`config.mk`:
```
export PLATFORM = asap7
export DESIGN_NAME = datapath_sequencer
export DESIGN_NICKNAME = d
export VERILOG_FILES = /design/src/rtl/datapath_seq_pkg.sv /design/src/rtl/datapath_decoder.sv /design/src/rtl/datapath_sequencer.sv
export SDC_FILE = /design/constraint.sdc
export NUM_CORES = 1
export LEC_CHECK = 0
export BUFFER_PORTS_ARGS = -buffer_cell BUFx2_ASAP7_75t_R
export CAP_MARGIN = 10
export CORE_MARGIN = 2
export CORE_UTILIZATION = 34
export CORNER = WC
export DETAILED_ROUTE_END_ITERATION = 10
export PLACE_DENSITY = 0.63
export SLEW_MARGIN = 10
export SYNTH_ARGS = -nofsm -noshare
export SYNTH_HDL_FRONTEND = slang
export SYNTH_SLANG_ARGS = --single-unit
```
`constraint.sdc`:
```
# times in ps, capacitances in fF
create_clock -name clk -period 545 [get_ports clk]
set_input_delay 54.5 -clock clk [delete_from_list [all_inputs] [get_ports clk]]
set_output_delay 54.5 -clock clk [all_outputs]
set_load 0.5 [all_outputs]
```
`src/rtl/datapath_seq_pkg.sv`:
```
// -----------------------------------------------------------------------------
// datapath_seq_pkg
// Shared types and constants for the datapath program sequencer: opcode and
// FSM state enums, write-back source selects, the instruction field layout
// and the control bundle driven into the 16-register ALU datapath.
// -----------------------------------------------------------------------------
package datapath_seq_pkg;

    localparam int unsigned INSTR_W = 16;
    localparam int unsigned REG_AW  = 4;
    localparam int unsigned OP_W    = 3;
    localparam int unsigned SEL_W   = 4;
    localparam int unsigned IMM_W   = 8;

    // Instruction opcodes; any encoding not listed executes as a NOP
    typedef enum logic [3:0] {
        OPC_ADD  = 4'h0,
        OPC_SUB  = 4'h1,
        OPC_CMP  = 4'h2,
        OPC_AND  = 4'h3,
        OPC_MOV  = 4'h4,
        OPC_LDI  = 4'h8,
        OPC_IN   = 4'h9,
        OPC_JMP  = 4'hA,
        OPC_JZ   = 4'hB,
        OPC_HALT = 4'hF
    } opcode_e;

    typedef enum logic [1:0] {
        S_IDLE   = 2'd0,
        S_FETCH  = 2'd1,
        S_DECODE = 2'd2,
        S_EXEC   = 2'd3
    } state_e;

    // Write-back source selects
    localparam logic [SEL_W-1:0] SEL_ALU = 4'd0;
    localparam logic [SEL_W-1:0] SEL_IMM = 4'd1;
    localparam logic [SEL_W-1:0] SEL_IN  = 4'd2;

    // Instruction word; imm8/jump target overlays the raa/rab fields
    typedef struct packed {
        logic [3:0]        opcode;
        logic [REG_AW-1:0] wa;
        logic [REG_AW-1:0] raa;
        logic [REG_AW-1:0] rab;
    } instr_t;

    // Datapath control bundle
    typedef struct packed {
        logic              wen;
        logic [REG_AW-1:0] wa;
        logic [REG_AW-1:0] raa;
        logic [REG_AW-1:0] rab;
        logic [OP_W-1:0]   op;
        logic [SEL_W-1:0]  sel;
        logic [IMM_W-1:0]  ctrl;
    } ctl_t;

    // Low byte of the instruction: immediate or jump target
    function automatic logic [IMM_W-1:0] instr_imm8(input instr_t ir);
        return {ir.raa, ir.rab};
    endfunction

endpackage

```
`src/rtl/datapath_decoder.sv`:
```
// -----------------------------------------------------------------------------
// datapath_decoder
// Combinational instruction decoder: maps an instruction word onto the
// datapath control bundle plus the sequencing flags used in EXEC.
// Ports:
//   i_instr     in  16      instruction word
//   o_ctl       out ctl_t   Wen/WA/RAA/RAB/Op/Sel/Ctrl for this instruction
//   o_jump      out 1       instruction is JMP or JZ
//   o_cond      out 1       jump is conditional on the stored zero flag
//   o_flag_upd  out 1       ALU op whose Flag result must be captured
//   o_halt      out 1       HALT
//   o_target    out ADDR_W  jump target
// -----------------------------------------------------------------------------
module datapath_decoder
    import datapath_seq_pkg::*;
#(
    parameter int unsigned ADDR_W = 8
) (
    input  logic [INSTR_W-1:0] i_instr,
    output ctl_t               o_ctl,
    output logic               o_jump,
    output logic               o_cond,
    output logic               o_flag_upd,
    output logic               o_halt,
    output logic [ADDR_W-1:0]  o_target
);

    instr_t w_ir;

    assign w_ir     = instr_t'(i_instr);
    assign o_target = ADDR_W'(instr_imm8(w_ir));

    // Opcode decode; unlisted opcodes leave everything inactive (NOP)
    always_comb begin
        o_ctl      = '0;
        o_jump     = 1'b0;
        o_cond     = 1'b0;
        o_flag_upd = 1'b0;
        o_halt     = 1'b0;
        case (w_ir.opcode)
            OPC_ADD, OPC_SUB, OPC_AND, OPC_MOV: begin
                o_ctl.wen  = 1'b1;
                o_ctl.wa   = w_ir.wa;
                o_ctl.raa  = w_ir.raa;
                o_ctl.rab  = w_ir.rab;
                o_ctl.op   = w_ir.opcode[OP_W-1:0];
                o_ctl.sel  = SEL_ALU;
                o_flag_upd = 1'b1;
            end
            OPC_CMP: begin
                // Compare runs the ALU for its flag only; no write-back
                o_ctl.raa  = w_ir.raa;
                o_ctl.rab  = w_ir.rab;
                o_ctl.op   = w_ir.opcode[OP_W-1:0];
                o_ctl.sel  = SEL_ALU;
                o_flag_upd = 1'b1;
            end
            OPC_LDI: begin
                o_ctl.wen  = 1'b1;
                o_ctl.wa   = w_ir.wa;
                o_ctl.sel  = SEL_IMM;
                o_ctl.ctrl = instr_imm8(w_ir);
            end
            OPC_IN: begin
                o_ctl.wen  = 1'b1;
                o_ctl.wa   = w_ir.wa;
                o_ctl.sel  = SEL_IN;
            end
            OPC_JMP: begin
                o_jump     = 1'b1;
            end
            OPC_JZ: begin
                o_jump     = 1'b1;
                o_cond     = 1'b1;
            end
            OPC_HALT: begin
                o_halt     = 1'b1;
            end
            default: begin
            end
        endcase
    end

endmodule

```
`src/rtl/datapath_sequencer.sv`:
```
// -----------------------------------------------------------------------------
// datapath_sequencer
// Program sequencer for the 16-register ALU datapath. Fetches instructions
// from a synchronous ROM, decodes them and drives the datapath controls for
// one EXEC cycle per instruction (FETCH -> DECODE -> EXEC, 3 cycles each).
// Ports:
//   clk, rst          clock (rising edge), async active-high reset
//   start             begin execution at address 0 (honoured in IDLE only)
//   imem_addr/_data   ROM address out, ROM data in (one-cycle latency)
//   Wen/WA/RAA/RAB    register-file write enable and addresses
//   Op/Sel/Ctrl       ALU op, write-back source, immediate
//   Flag              datapath zero flag, sampled at the end of ALU EXECs
//   busy/done/error   run status; done/error pulse as IDLE is re-entered
// -----------------------------------------------------------------------------
module datapath_sequencer
    import datapath_seq_pkg::*;
#(
    parameter int unsigned ADDR_W    = 8,
    parameter int unsigned MAX_STEPS = 1024
) (
    input  logic                clk,
    input  logic                rst,
    input  logic                start,
    output logic [ADDR_W-1:0]   imem_addr,
    input  logic [INSTR_W-1:0]  imem_data,
    output logic                Wen,
    output logic [REG_AW-1:0]   WA,
    output logic [REG_AW-1:0]   RAA,
    output logic [REG_AW-1:0]   RAB,
    output logic [OP_W-1:0]     Op,
    output logic [SEL_W-1:0]    Sel,
    output logic [IMM_W-1:0]    Ctrl,
    input  logic                Flag,
    output logic                busy,
    output logic                done,
    output logic                error
);

    localparam int unsigned STEP_W = $clog2(MAX_STEPS + 1);

    state_e               r_state;
    logic [INSTR_W-1:0]   r_ir;
    logic [ADDR_W-1:0]    r_pc;
    logic                 r_flag_q;
    logic [STEP_W-1:0]    r_steps;
    logic                 r_last;

    logic [INSTR_W-1:0]   w_instr;
    ctl_t                 w_ctl;
    logic                 w_jump;
    logic                 w_cond;
    logic                 w_flag_upd;
    logic                 w_halt;
    logic [ADDR_W-1:0]    w_target;
    logic                 w_last;
    logic                 w_taken;
    logic [ADDR_W-1:0]    w_next_pc;

    // Decode the ROM word directly in DECODE so the controls can be
    // registered into EXEC; in EXEC the latched IR drives sequencing.
    assign w_instr = (r_state == S_DECODE) ? imem_data : r_ir;

    datapath_decoder #(
        .ADDR_W     (ADDR_W)
    ) u_decoder (
        .i_instr    (w_instr),
        .o_ctl      (w_ctl),
        .o_jump     (w_jump),
        .o_cond     (w_cond),
        .o_flag_upd (w_flag_upd),
        .o_halt     (w_halt),
        .o_target   (w_target)
    );

    // The instruction about to enter EXEC is the last one allowed
    assign w_last    = (r_steps == STEP_W'(MAX_STEPS - 1));
    assign w_taken   = w_jump & (~w_cond | r_flag_q);
    assign w_next_pc = w_taken ? w_target : r_pc + ADDR_W'(1);

    // Sequencer FSM with registered datapath controls and status
    always_ff @(posedge clk or posedge rst) begin
        if (rst) begin
            r_state   <= S_IDLE;
            r_ir      <= '0;
            r_pc      <= '0;
            r_flag_q  <= 1'b0;
            r_steps   <= '0;
            r_last    <= 1'b0;
            imem_addr <= '0;
            Wen       <= 1'b0;
            WA        <= '0;
            RAA       <= '0;
            RAB       <= '0;
            Op        <= '0;
            Sel       <= '0;
            Ctrl      <= '0;
            busy      <= 1'b0;
            done      <= 1'b0;
            error     <= 1'b0;
        end else begin
            done  <= 1'b0;
            error <= 1'b0;
            case (r_state)
                S_IDLE: begin
                    if (start) begin
                        r_state   <= S_FETCH;
                        r_pc      <= '0;
                        imem_addr <= '0;
                        r_flag_q  <= 1'b0;
                        r_steps   <= '0;
                        busy      <= 1'b1;
                    end
                end
                S_FETCH: begin
                    r_state <= S_DECODE;
                end
                S_DECODE: begin
                    r_ir    <= imem_data;
                    r_last  <= w_last;
                    // A step-limit abort suppresses this instruction's write
                    Wen     <= w_ctl.wen & ~w_last;
                    WA      <= w_ctl.wa;
                    RAA     <= w_ctl.raa;
                    RAB     <= w_ctl.rab;
                    Op      <= w_ctl.op;
                    Sel     <= w_ctl.sel;
                    Ctrl    <= w_ctl.ctrl;
                    r_state <= S_EXEC;
                end
                S_EXEC: begin
                    Wen     <= 1'b0;
                    WA      <= '0;
                    RAA     <= '0;
                    RAB     <= '0;
                    Op      <= '0;
                    Sel     <= '0;
                    Ctrl    <= '0;
                    r_steps <= r_steps + STEP_W'(1);
                    if (w_flag_upd) begin
                        r_flag_q <= Flag;
                    end
                    if (r_last) begin
                        r_state <= S_IDLE;
                        busy    <= 1'b0;
                        error   <= 1'b1;
                    end else if (w_halt) begin
                        r_state <= S_IDLE;
                        busy    <= 1'b0;
                        done    <= 1'b1;
                    end else begin
                        r_state   <= S_FETCH;
                        r_pc      <= w_next_pc;
                        imem_addr <= w_next_pc;
                    end
                end
                default: begin
                    r_state <= S_IDLE;
                end
            endcase
        end
    end

endmodule

```
==> impl_metrics.toml, run 1 <==
[placed_design]
dpl_cell_area_um2 = 55.4
dp_hpwl_um = 785
numPortBuffers = 56
placed_cells = 517
finalWeightedCongestion = 0.544

[yosys]
ys_ff_latch = 64
synthAdderAreaFrac_pct = 0
ys_types = 32
yosysWarningCount = 1
syn_area_um2 = 48.1
syn_area_per_cell_um2 = 0.143
synth_xor_xnor_area_share_pct = 0.999
synth_comb_area_leader = "compound AO/OA/AOI/OAI gates"
yosysSeqAreaShare_pct = 50.4
synth-compound-area-share_pct = 24.3
yosys.area_share.simple_pct = 12.1
syn_inst = 337

[layout]
drive_gt1_share_pct = 29.7
area_delta_synth_final_pct = 21.6
seq_area_um2 = 24.3
num-fill-cells = 724
multiInputGateArea_um2 = 18.0
diodes = 0
finish.instance_area_um2 = 58.5
nNetsFinal = 476
stdcell_count = 547

[power_and_ir_drop]
pwr-share-comb_pct = 46.7
p_leak_nw = 563
pwr-share-clk_pct = 20.1
peakVddDrop_v = 0.00238
internal-power_mw = 0.281
switching_share_pct = 38.2
power_density_nw_per_um2 = 7790
seqPwrFrac_pct = 33.2
switching_power_mw = 0.174

[flow_run]
maxCapViolCount = 0

[global_route]
grt_pass1_wl_um = 1640
grt_max_degree = 52
track_usage_pct = 5.10
grt_overflow = 0
grt_pass1_vias = 3237

[worst_hold_path]
hp-start = "imem_data[15]"
hold_depth = 3
hp-class = "in -> reg"
hold_end = "r_ir[15]"

[floorplanning]
coreArea_um2 = 137
ios = 59
die_area_um2 = 253
initial_utilization_pct = 35.1
fp-row-count = 43
die-width_um = 15.9
fp.dieH_um = 15.9

[clock_tree]
cts_root_buf = "BUFx4"
path_clk_slew_ps = 29
cts_tree = "built"
cts_max_path_buffers = 2
clock_latency_ps = 90
numClockSinks = 64
ctsResizeCount = 0
cts_made_buffers = 9
htree_num_levels = 3

[worst_setup_path]
crit_type = "reg -> reg"
reg2reg_setup_slack_ps = 37
setup.worst_path.start_class = "register"
path_common_cell = "AO21x1"
cp-end-kind = "register"
cp-startpoint = "r_state[1]"
reg2reg_from = "r_state[1]"
cp.arrival_ps = 569
cp.required_ps = 606
r2r_end = "r_pc[4]"
cp_slowest_cell = "DFFASRHQNx1"
path_max_fanout = 12
r2r_cells = 7
cp_slowest_stage_delay_ps = 103
cp_cell_sequence = "INVx1, AO21x1, AO21x1, NAND2x1, BUFx2, OAI21x1, AO22x1"

[sta]
skew_ps = 5.89
finalSetupViolations = 0
whs_ps = 7.63
max_freq_mhz = 1970
setup_tns_ps = 0
rsz0062_at_grt = "false"
slew_violations = 0
worstMarginPinSlew_ps = 239
hold_viol = 0
final.min_clock_period_ps = 508
fin_crit_sh_pct = 93.3
slew_headroom_pct = 25.3

[routing]
avgViaCountPerCell = 6.37
wl_m2_um = 412
routed_wl_um = 1040
wl_m3_um = 469
wl_m4_um = 109
drt_iter0_drc = 90
num_vias = 3482
drcViolationCount = 0
wire_per_inst_um = 1.90
ant_nets = 0
first_pass_iters = 4

[run_status]
status = "completed"
-- registers in the layout, summed over array words and instances (netlist names), 2 cells and up --
register	count
RAB	4
r_state	2
r_steps	11
RAA	4
Ctrl	8
r_pc	8
Op	3
r_ir	12
Sel	2
WA	4
-- worst max-delay path by stage --
stage	cells after the start	slack, ps	to
detailed placement	7	42	r_pc[6]
global placement	7	48	r_pc[6]
global route	7	11	r_pc[4]
finish	7	37	r_pc[4]
floorplan	8	29	r_pc[3]
CTS	7	38	r_pc[4]
-- power by group through the flow --
stage                     combinational, mW  clock, mW  sequential (mW)
after floorplan                       0.183          0            0.155
after global placement                0.211          0            0.154
after detailed placement              0.213          0            0.154
after CTS                             0.215     0.0932            0.151
after global routing                  0.228     0.0967            0.153
final                                 0.213     0.0918            0.151
-- through the flow --
| step | total power, mW | setup WS [ps] | utilization (%) |
|---|---|---|---|
| floorplan | 0.337 | 29.4 | - |
| global placement | 0.365 | 48.3 | 40.4 |
| detailed placement | 0.367 | 42.1 | 40.4 |
| CTS | 0.459 | 38.0 | 42.5 |
| global route | 0.478 | 10.9 | 42.6 |
| finish | 0.456 | 36.7 | 42.6 |
-- routing by layer --
layer / global-route usage, % / part of all wire, % / vias up
M6: 0 / 0 / 0
M7: 0 / 0 / -
M1: - / - / 1294
M5: 1.88 / 4.3 / 0
M3: 9.54 / 45 / 201
M2: 11.5 / 40 / 1946
M4: 2.18 / 11 / 41
-- Yosys cell counts --
master	number	area [um2]
DFFASRHQNx1	64	24.3
INVx1	61	2.67
BUFx2	34	2.48
AO21x1	28	2.45
AO32x1	25	2.92
OAI21x1	16	1.87
NAND2x1	15	1.31
AO22x1	14	1.84
OA21x2	13	1.33
OR3x1	12	1.05
AND2x2	8	0.700
OR2x2	8	0.700
NOR2x1	7	0.612
AND3x1	6	0.525
OR4x1	3	0.306
AND4x1	2	0.204
AOI21x1	2	0.233
BUFx6f	2	0.292
OA211x2	2	0.233
OR4x2	2	0.233
XNOR2x2	2	0.321
AO211x2	1	0.233
AO221x1	1	0.146
AOI211x1	1	0.175
AOI22x1	1	0.146
BUFx12f	1	0.262
BUFx3	1	0.0875
OAI22x1	1	0.146
OR2x6	1	0.175
TIEHIx1	1	0.0437
TIELOx1	1	0.0437
XOR2x2	1	0.160
-- cells in the final DEF (no fill, tap or decap), types with 3 or more instances in the layout --
master | Yosys | routed
BUFx10 | 0 | 4
AND3x1 | 6 | 6
AO21x1 | 28 | 28
TIEHIx1 | 1 | 64
AO32x1 | 25 | 25
OR4x1 | 3 | 3
AO22x1 | 14 | 14
OR2x2 | 8 | 8
NAND2x1 | 15 | 15
OAI21x1 | 16 | 16
BUFx4 | 0 | 9
OR3x1 | 12 | 12
OA21x2 | 13 | 13
NOR2x1 | 7 | 7
BUFx2 | 34 | 81
DFFASRHQNx1 | 64 | 64
AND2x2 | 8 | 8
INVx1 | 61 | 60
-- layout make-up --
class | instances | share of cell area, %
well taps | 86 | 4.29
multi-input cells | 172 | 30.8
tie cells | 66 | 4.93
flip-flops and latches | 64 | 41.5
clock buffers | 16 | 3.51
inverters | 61 | 4.61
repair buffers | 82 | 10.4
-- cell families (layout without fill, tap and decap cells) --
logic type / Yosys count / in the layout
xor gates and xnor gates: 3 / 3
buffers and inverters: 99 / 159
and+or+nand+nor: 64 / 64
AOI/OAI and AO/OA: 105 / 105
DFF: 64 / 64
other: 2 / 66
-- worst max-delay path, delay by kind of cell, from the launching register on --
family | cells | cell delay (ps)
compound gates | 4 | 181
buf+inv | 2 | 122
flops | 1 | 103
simple gates | 1 | 72
-- repair_timing --
item / CTS / global route
setup buffers: 0 / 0
hold buffers: 11 / 3
hold endpoints to repair: 11 / 3
Power figures use the tool's default switching activity.
==> run 2, diff against run 1 <==
--- a/config.mk
+++ b/config.mk
@@ -11,7 +11,7 @@
 export CORE_UTILIZATION = 34
 export CORNER = WC
 export DETAILED_ROUTE_END_ITERATION = 10
-export PLACE_DENSITY = 0.63
+export PLACE_DENSITY = 0.58
 export SLEW_MARGIN = 10
 export SYNTH_ARGS = -nofsm -noshare
 export SYNTH_HDL_FRONTEND = slang
==> run 2 against run 1 <==
Register-to-register slack better by 3 ps. Non-clock buffer count is 2 lower. Sequential cell count stayed put. Cell count down 0.37%. Utilization fell by 0.51 points. Die area did not move. Routed wire length rose by 1.8%. Clock skew increased by 0.63 ps. Power decreased by 4.0%. Combinational power is essentially flat. Critical path type unchanged. Critical endpoint is now r_pc[0]. Largest power group unchanged.
==> impl_metrics.toml, run 2 (synthesized netlist as in run 1, its figures left out) <==
[sta]
slew_violations = 0
final.min_clock_period_ps = 505
whs_ps = 0.628
worstMarginPinSlew_ps = 232
max_freq_mhz = 1980
finalSetupViolations = 0
setup_ws_ps = 39.8
setup_tns_ps = 0
hold_viol = 0
rsz0062_at_grt = "false"
skew_ps = 6.52
fin_crit_sh_pct = 92.7
slew_headroom_pct = 27.5

[layout]
area_delta_synth_final_pct = 20.1
largest_reg_flops = 12
finish.instance_area_um2 = 57.8
largest_register = "r_ir"
seq_area_um2 = 24.3
reg.largest.list = "r_ir x12, r_steps x11"
diodes = 0
drive_gt1_share_pct = 29.4
num-fill-cells = 687
final_cell_mix = "BUFx2, DFFASRHQNx1, TIEHIx1"
multiInputGateArea_um2 = 18.0
layout_commonest_cell = "BUFx2"
nNetsFinal = 474

[clock_tree]
path_clk_slew_ps = 38
cts_made_buffers = 9
cts_max_path_buffers = 2
clock_latency_ps = 93
ctsResizeCount = 0
cts_root_buf = "BUFx4"
numClockSinks = 64
cts_tree = "built"
htree_num_levels = 3

[power_and_ir_drop]
power_density_nw_per_um2 = 7570
switching_power_mw = 0.184
peakVddDrop_v = 0.00241
seqPwrFrac_pct = 34.7
internal-power_mw = 0.253
pwr-share-comb_pct = 48.0
switching_share_pct = 42.0
p_leak_nw = 547
pwr-share-clk_pct = 17.3

[floorplanning]
die_area_um2 = 253
fp-row-count = 43
coreArea_um2 = 137
fp.dieH_um = 15.9
die-width_um = 15.9
initial_utilization_pct = 35.1
ios = 59

[worst_setup_path]
cp_slowest_cell = "DFFASRHQNx1"
cp.depth = 6
critical-path-top-delay-family = "compound AO/OA/AOI/OAI gates"
cp.required_ps = 609
worst-path-buf-inv = 1
cp_slowest_stage_delay_ps = 104
path_max_fanout = 14
r2r_cells = 6
cp.arrival_ps = 570
crit_type = "reg -> reg"
reg2reg_from = "r_state[1]"
cp-end-kind = "register"
setup.worst_path.start_class = "register"
cp-startpoint = "r_state[1]"
cp_cell_sequence = "INVx1, AO211x2, AOI22x1, NAND2x1, OA211x2, AO21x1"

[routing]
routed_wl_um = 1060
ant_nets = 0
wire_per_inst_um = 1.94
avgViaCountPerCell = 6.36
num_vias = 3464
drcViolationCount = 0
first_pass_iters = 3
drt_iter0_drc = 94

[placed_design]
dpl_cell_area_um2 = 55.2
finalWeightedCongestion = 0.531
dp_hpwl_um = 767
dpl_worst_slack_ps = 45.7
numPortBuffers = 56

[global_route]
m3_usage_pct = 8.94
grt_overflow = 0
use_m2_pct = 12.2
grt_pass1_vias = 3184
grt_util_m4_pct = 2.53
track_usage_pct = 5.17
busiest_layer = "M2"
grt_pass1_wl_um = 1660
grt_max_degree = 48

[worst_hold_path]
hp-class = "in -> async"

[run_status]
status = "completed"

[flow_run]
maxCapViolCount = 0
==> run 2: worst register-to-register path, stage by stage (launching register included) <==
cell	delay (ps)
DFFASRHQNx1	104
INVx1	80
AO211x2	80
AOI22x1	22
NAND2x1	94
OA211x2	74
AO21x1	25
==> run 2: path summary, 6_finish.rpt <==
path	slack (ps)	to
worst min-delay path	0.6	r_pc[7]
worst max register to register	40	r_pc[0]
min in group clk	4	r_ir[15]
max in group asynchronous	386	r_last
worst min register to register	83	r_ir[0]
worst max-delay path	40	r_pc[0]
==> run 2: layer usage <==
metal / routed length [um] / up-vias
M7: 0 / -
M5: 39 / 0
M6: 0 / 0
M3: 454 / 190
M2: 447 / 1950
M1: - / 1290
M4: 115 / 34
==> run 2: through the flow <==
stage | power (mW) | std cells | utilization, %
after floorplan | 0.337 | 401 | -
after global placement | 0.363 | 515 | 40.2
after detailed placement | 0.365 | 515 | 40.2
after CTS | 0.441 | 545 | 42.1
after global routing | 0.460 | 545 | 42.1
final | 0.438 | 545 | 42.1
==> run 2: final cells by class <==
class                   instances  share of cell area [%]
clock buffers                   9                    1.59
clock inverters                 7                    1.19
inverters                      61                    4.66
multi-input cells             172                    31.1
flip-flops and latches         64                    42.0
well taps                      86                    4.34
tie cells                      66                    4.99
repair buffers                 80                    10.1
==> run 2: power by group through the flow <==
stage	registers [mW]	logic, mW	clock network, mW
after CTS	0.152	0.212	0.0769
after global placement	0.155	0.209	0
after global routing	0.154	0.225	0.0806
final	0.152	0.210	0.0758
after floorplan	0.155	0.183	0
after detailed placement	0.154	0.210	0
==> run 2: timing repair <==
action / 4_1_cts / 5_1_grt
hold buffers: 14 / 0
hold endpoints to repair: 14 / 0
setup buffers: 0 / 0
==> run 3, diff against run 2 <==
--- a/config.mk
+++ b/config.mk
@@ -15,4 +15,6 @@
 export SLEW_MARGIN = 10
 export SYNTH_ARGS = -nofsm -noshare
 export SYNTH_HDL_FRONTEND = slang
+export SYNTH_HIERARCHICAL = 1
+export SYNTH_MINIMUM_KEEP_SIZE = 0
 export SYNTH_SLANG_ARGS = --single-unit
==> run 3 against run 2 <==
Global-route usage fell by 0.26 points. Sequential share of layout area is 0.63 points lower. Utilization decreased by 1.0 points. Routed wire length up 3.9%. Critical path depth increased by 4. Clock skew up 2.0 ps. Power grew 29%. Count of clock-buffer cells in the layout rose by 4. Clock power increased by 6.5%. Die area up 9.5%. Synthesized cell count grew 5.0%.
==> impl_metrics.toml, run 3 <==
[sta]
final.min_clock_period_ps = 529
fin_crit_sh_pct = 97.1
rsz0062_at_grt = "false"
whs_ps = 8.63
hold_viol = 0
finalSetupViolations = 0
max_freq_mhz = 1890
slew_headroom_pct = 20.2
slew_violations = 0
setup_ws_ps = 16.0
skew_ps = 8.50
worstMarginPinSlew_ps = 255

[global_route]
grt_overflow = 0
grt_pass1_wl_um = 1750
grt_pass1_vias = 3282
grt_max_degree = 52
track_usage_pct = 4.90

[worst_setup_path]
setup.worst_path.start_class = "register"
cp.depth = 10
reg2reg_setup_slack_ps = 16
path_max_fanout = 15
cp.required_ps = 599
critical-path-top-delay-family = "simple AND/OR/NAND/NOR gates"
reg2reg_from = "r_state[1]"
cp.arrival_ps = 583
cp_cell_sequence = "INVx3, AND2x4, NOR2x1, AO21x2, INVx2, AND4x2, NAND2x2, AND2x6, OA31x2, OAI22x1"
crit_type = "reg -> reg"
cp_slowest_cell = "DFFASRHQNx1"
r2r_end = "r_pc[2]"
cp-end-kind = "register"
cp-endpoint = "r_pc[2]"
cp_slowest_stage_delay_ps = 107
r2r_cells = 10
cp-startpoint = "r_state[1]"
worst-path-buf-inv = 2

[placed_design]
placed_cells = 549
numPortBuffers = 58
dp_hpwl_um = 800
dpl_worst_slack_ps = 25.4
finalWeightedCongestion = 0.536

[floorplanning]
initial_utilization_pct = 34.7
fp.dieH_um = 16.6
die_area_um2 = 277
coreArea_um2 = 156
fp-row-count = 46
die-width_um = 16.6
ios = 59

[yosys]
syn_area_um2 = 54.3
yosys.area_share.simple_pct = 18.0
synthAdderAreaFrac_pct = 0
ys_ff_latch = 70
yosysTopAreaCellShare_pct = 48.9
syn_inst = 354
synth_most_common_cell = "DFFASRHQNx1"
yosysSeqAreaShare_pct = 48.9
yosysWarningCount = 33
synth_xor_xnor_area_share_pct = 0.886
synth_flop_cell = "DFFASRHQNx1"
synth_comb_area_leader = "compound AO/OA/AOI/OAI gates"
syn_area_per_cell_um2 = 0.153
synth_area_leaders = "DFFASRHQNx1, AO22x1, AND2x4"
async_reset_ff_share_pct = 100
synth_area_leader_cell = "DFFASRHQNx1"
synth-compound-area-share_pct = 21.3
yosys-top-cells-count = "DFFASRHQNx1, INVx1, BUFx2"
ys_types = 34

[flow_run]
maxCapViolCount = 0

[routing]
first_pass_iters = 4
routed_wl_um = 1100
wire_per_inst_um = 1.92
avgViaCountPerCell = 6.20
drcViolationCount = 0
ant_nets = 0
num_vias = 3532
drt_iter0_drc = 69

[clock_tree]
cts_tree = "built"
path_clk_slew_ps = 36
cts_max_path_buffers = 2
cts_made_buffers = 9
cts_root_buf = "BUFx4"
numClockSinks = 70
clock_latency_ps = 93
htree_num_levels = 3

[power_and_ir_drop]
internal-power_mw = 0.341
pwr-share-clk_pct = 14.2
pwr-share-comb_pct = 52.2
power_density_nw_per_um2 = 8820
p_leak_nw = 625
seqPwrFrac_pct = 33.6
switching_share_pct = 39.7
peakVddDrop_v = 0.00210
switching_power_mw = 0.225

[layout]
largest_reg_flops = 16
drive_gt1_share_pct = 32.8
stdcell_count = 570
nNetsFinal = 494
largest_register = "r_ir"
diodes = 0
layout_commonest_cell = "BUFx2"
final_cell_mix = "BUFx2, DFFASRHQNx1, TIEHIx1"
num-fill-cells = 785
area_delta_synth_final_pct = 18.3
reg.largest.list = "r_ir x16, r_steps x11"

[run_status]
status = "completed"

[worst_hold_path]
hp-class = "in -> reg"
## run 3: changes by cell type in the layout (fill, tap and decap cells not counted), sizes merged, moves of 6 or more
cell       delta
AND2         +24
AO22         +14
AO32         -20
DFFASRHQN     +6
INV           -8
NAND2        -10
NOR2         +17
OA21          -9
OA31          +6
OAI21        -12
OAI22         +6
OR2           -6
OR3           -8
TIEHI         +6
## run 3: cells by family after synthesis
group / after synthesis
AOI/OAI and AO/OA: 94
xor gates and xnor gates: 3
buffers and inverters: 93
DFF: 70
other: 2
and+or+nand+nor: 92
## run 3: worst min path at each step
stage,startpoint,end,slack [ps],cells after the start
after floorplan,imem_data[10],r_ir[10],71,1
after global placement,r_pc[7],r_pc[7],88,1
after detailed placement,r_pc[7],r_pc[7],89,1
after CTS,imem_data[15],r_ir[15],2,2
after global routing,imem_data[7],r_ir[7],3,2
final,imem_data[7],r_ir[7],9,2
## run 3: repair_timing
action	4_1_cts	5_1_grt
hold endpoints to repair	5	1
resized for setup	0	1
hold buffers	5	1
endpoints found under the setup margin	0	2
setup buffers	0	0
## run 3: metal layers
layer,track usage [%],routed length (um)
M3,9.20,513
M7,0,0
M6,0,0
M4,2.21,93
M5,1.37,24
M2,11.2,465
## run 3: layout make-up
class / count / area [um2] / share of cell area [%]
tie: 72 / 3.15 / 4.90
clock inverter: 2 / 0.175 / 0.272
tap: 92 / 2.68 / 4.18
sequential: 70 / 26.5 / 41.3
inverter: 58 / 2.61 / 4.06
clock buffer: 13 / 1.47 / 2.29
multi-input combinational: 189 / 22.1 / 34.5
timing repair buffer: 74 / 5.44 / 8.47
## run 3: stage by stage
step	total power, mW	instance area [um2]	utilization [%]	setup TNS (ps)
after floorplan	0.475	58.1	-	-24.1
after global placement	0.487	62.1	39.7	0
after detailed placement	0.490	62.1	39.7	0
after CTS	0.571	64.1	41.0	0
after global routing	0.594	64.2	41.1	0
final	0.566	64.2	41.1	0
## run 3: power groups by stage
stage,logic (mW),clock network [mW],registers [mW]
floorplan,0.288,0,0.188
global placement,0.294,0,0.193
detailed placement,0.297,0,0.193
CTS,0.298,0.0818,0.191
global route,0.314,0.0859,0.193
finish,0.295,0.0807,0.190
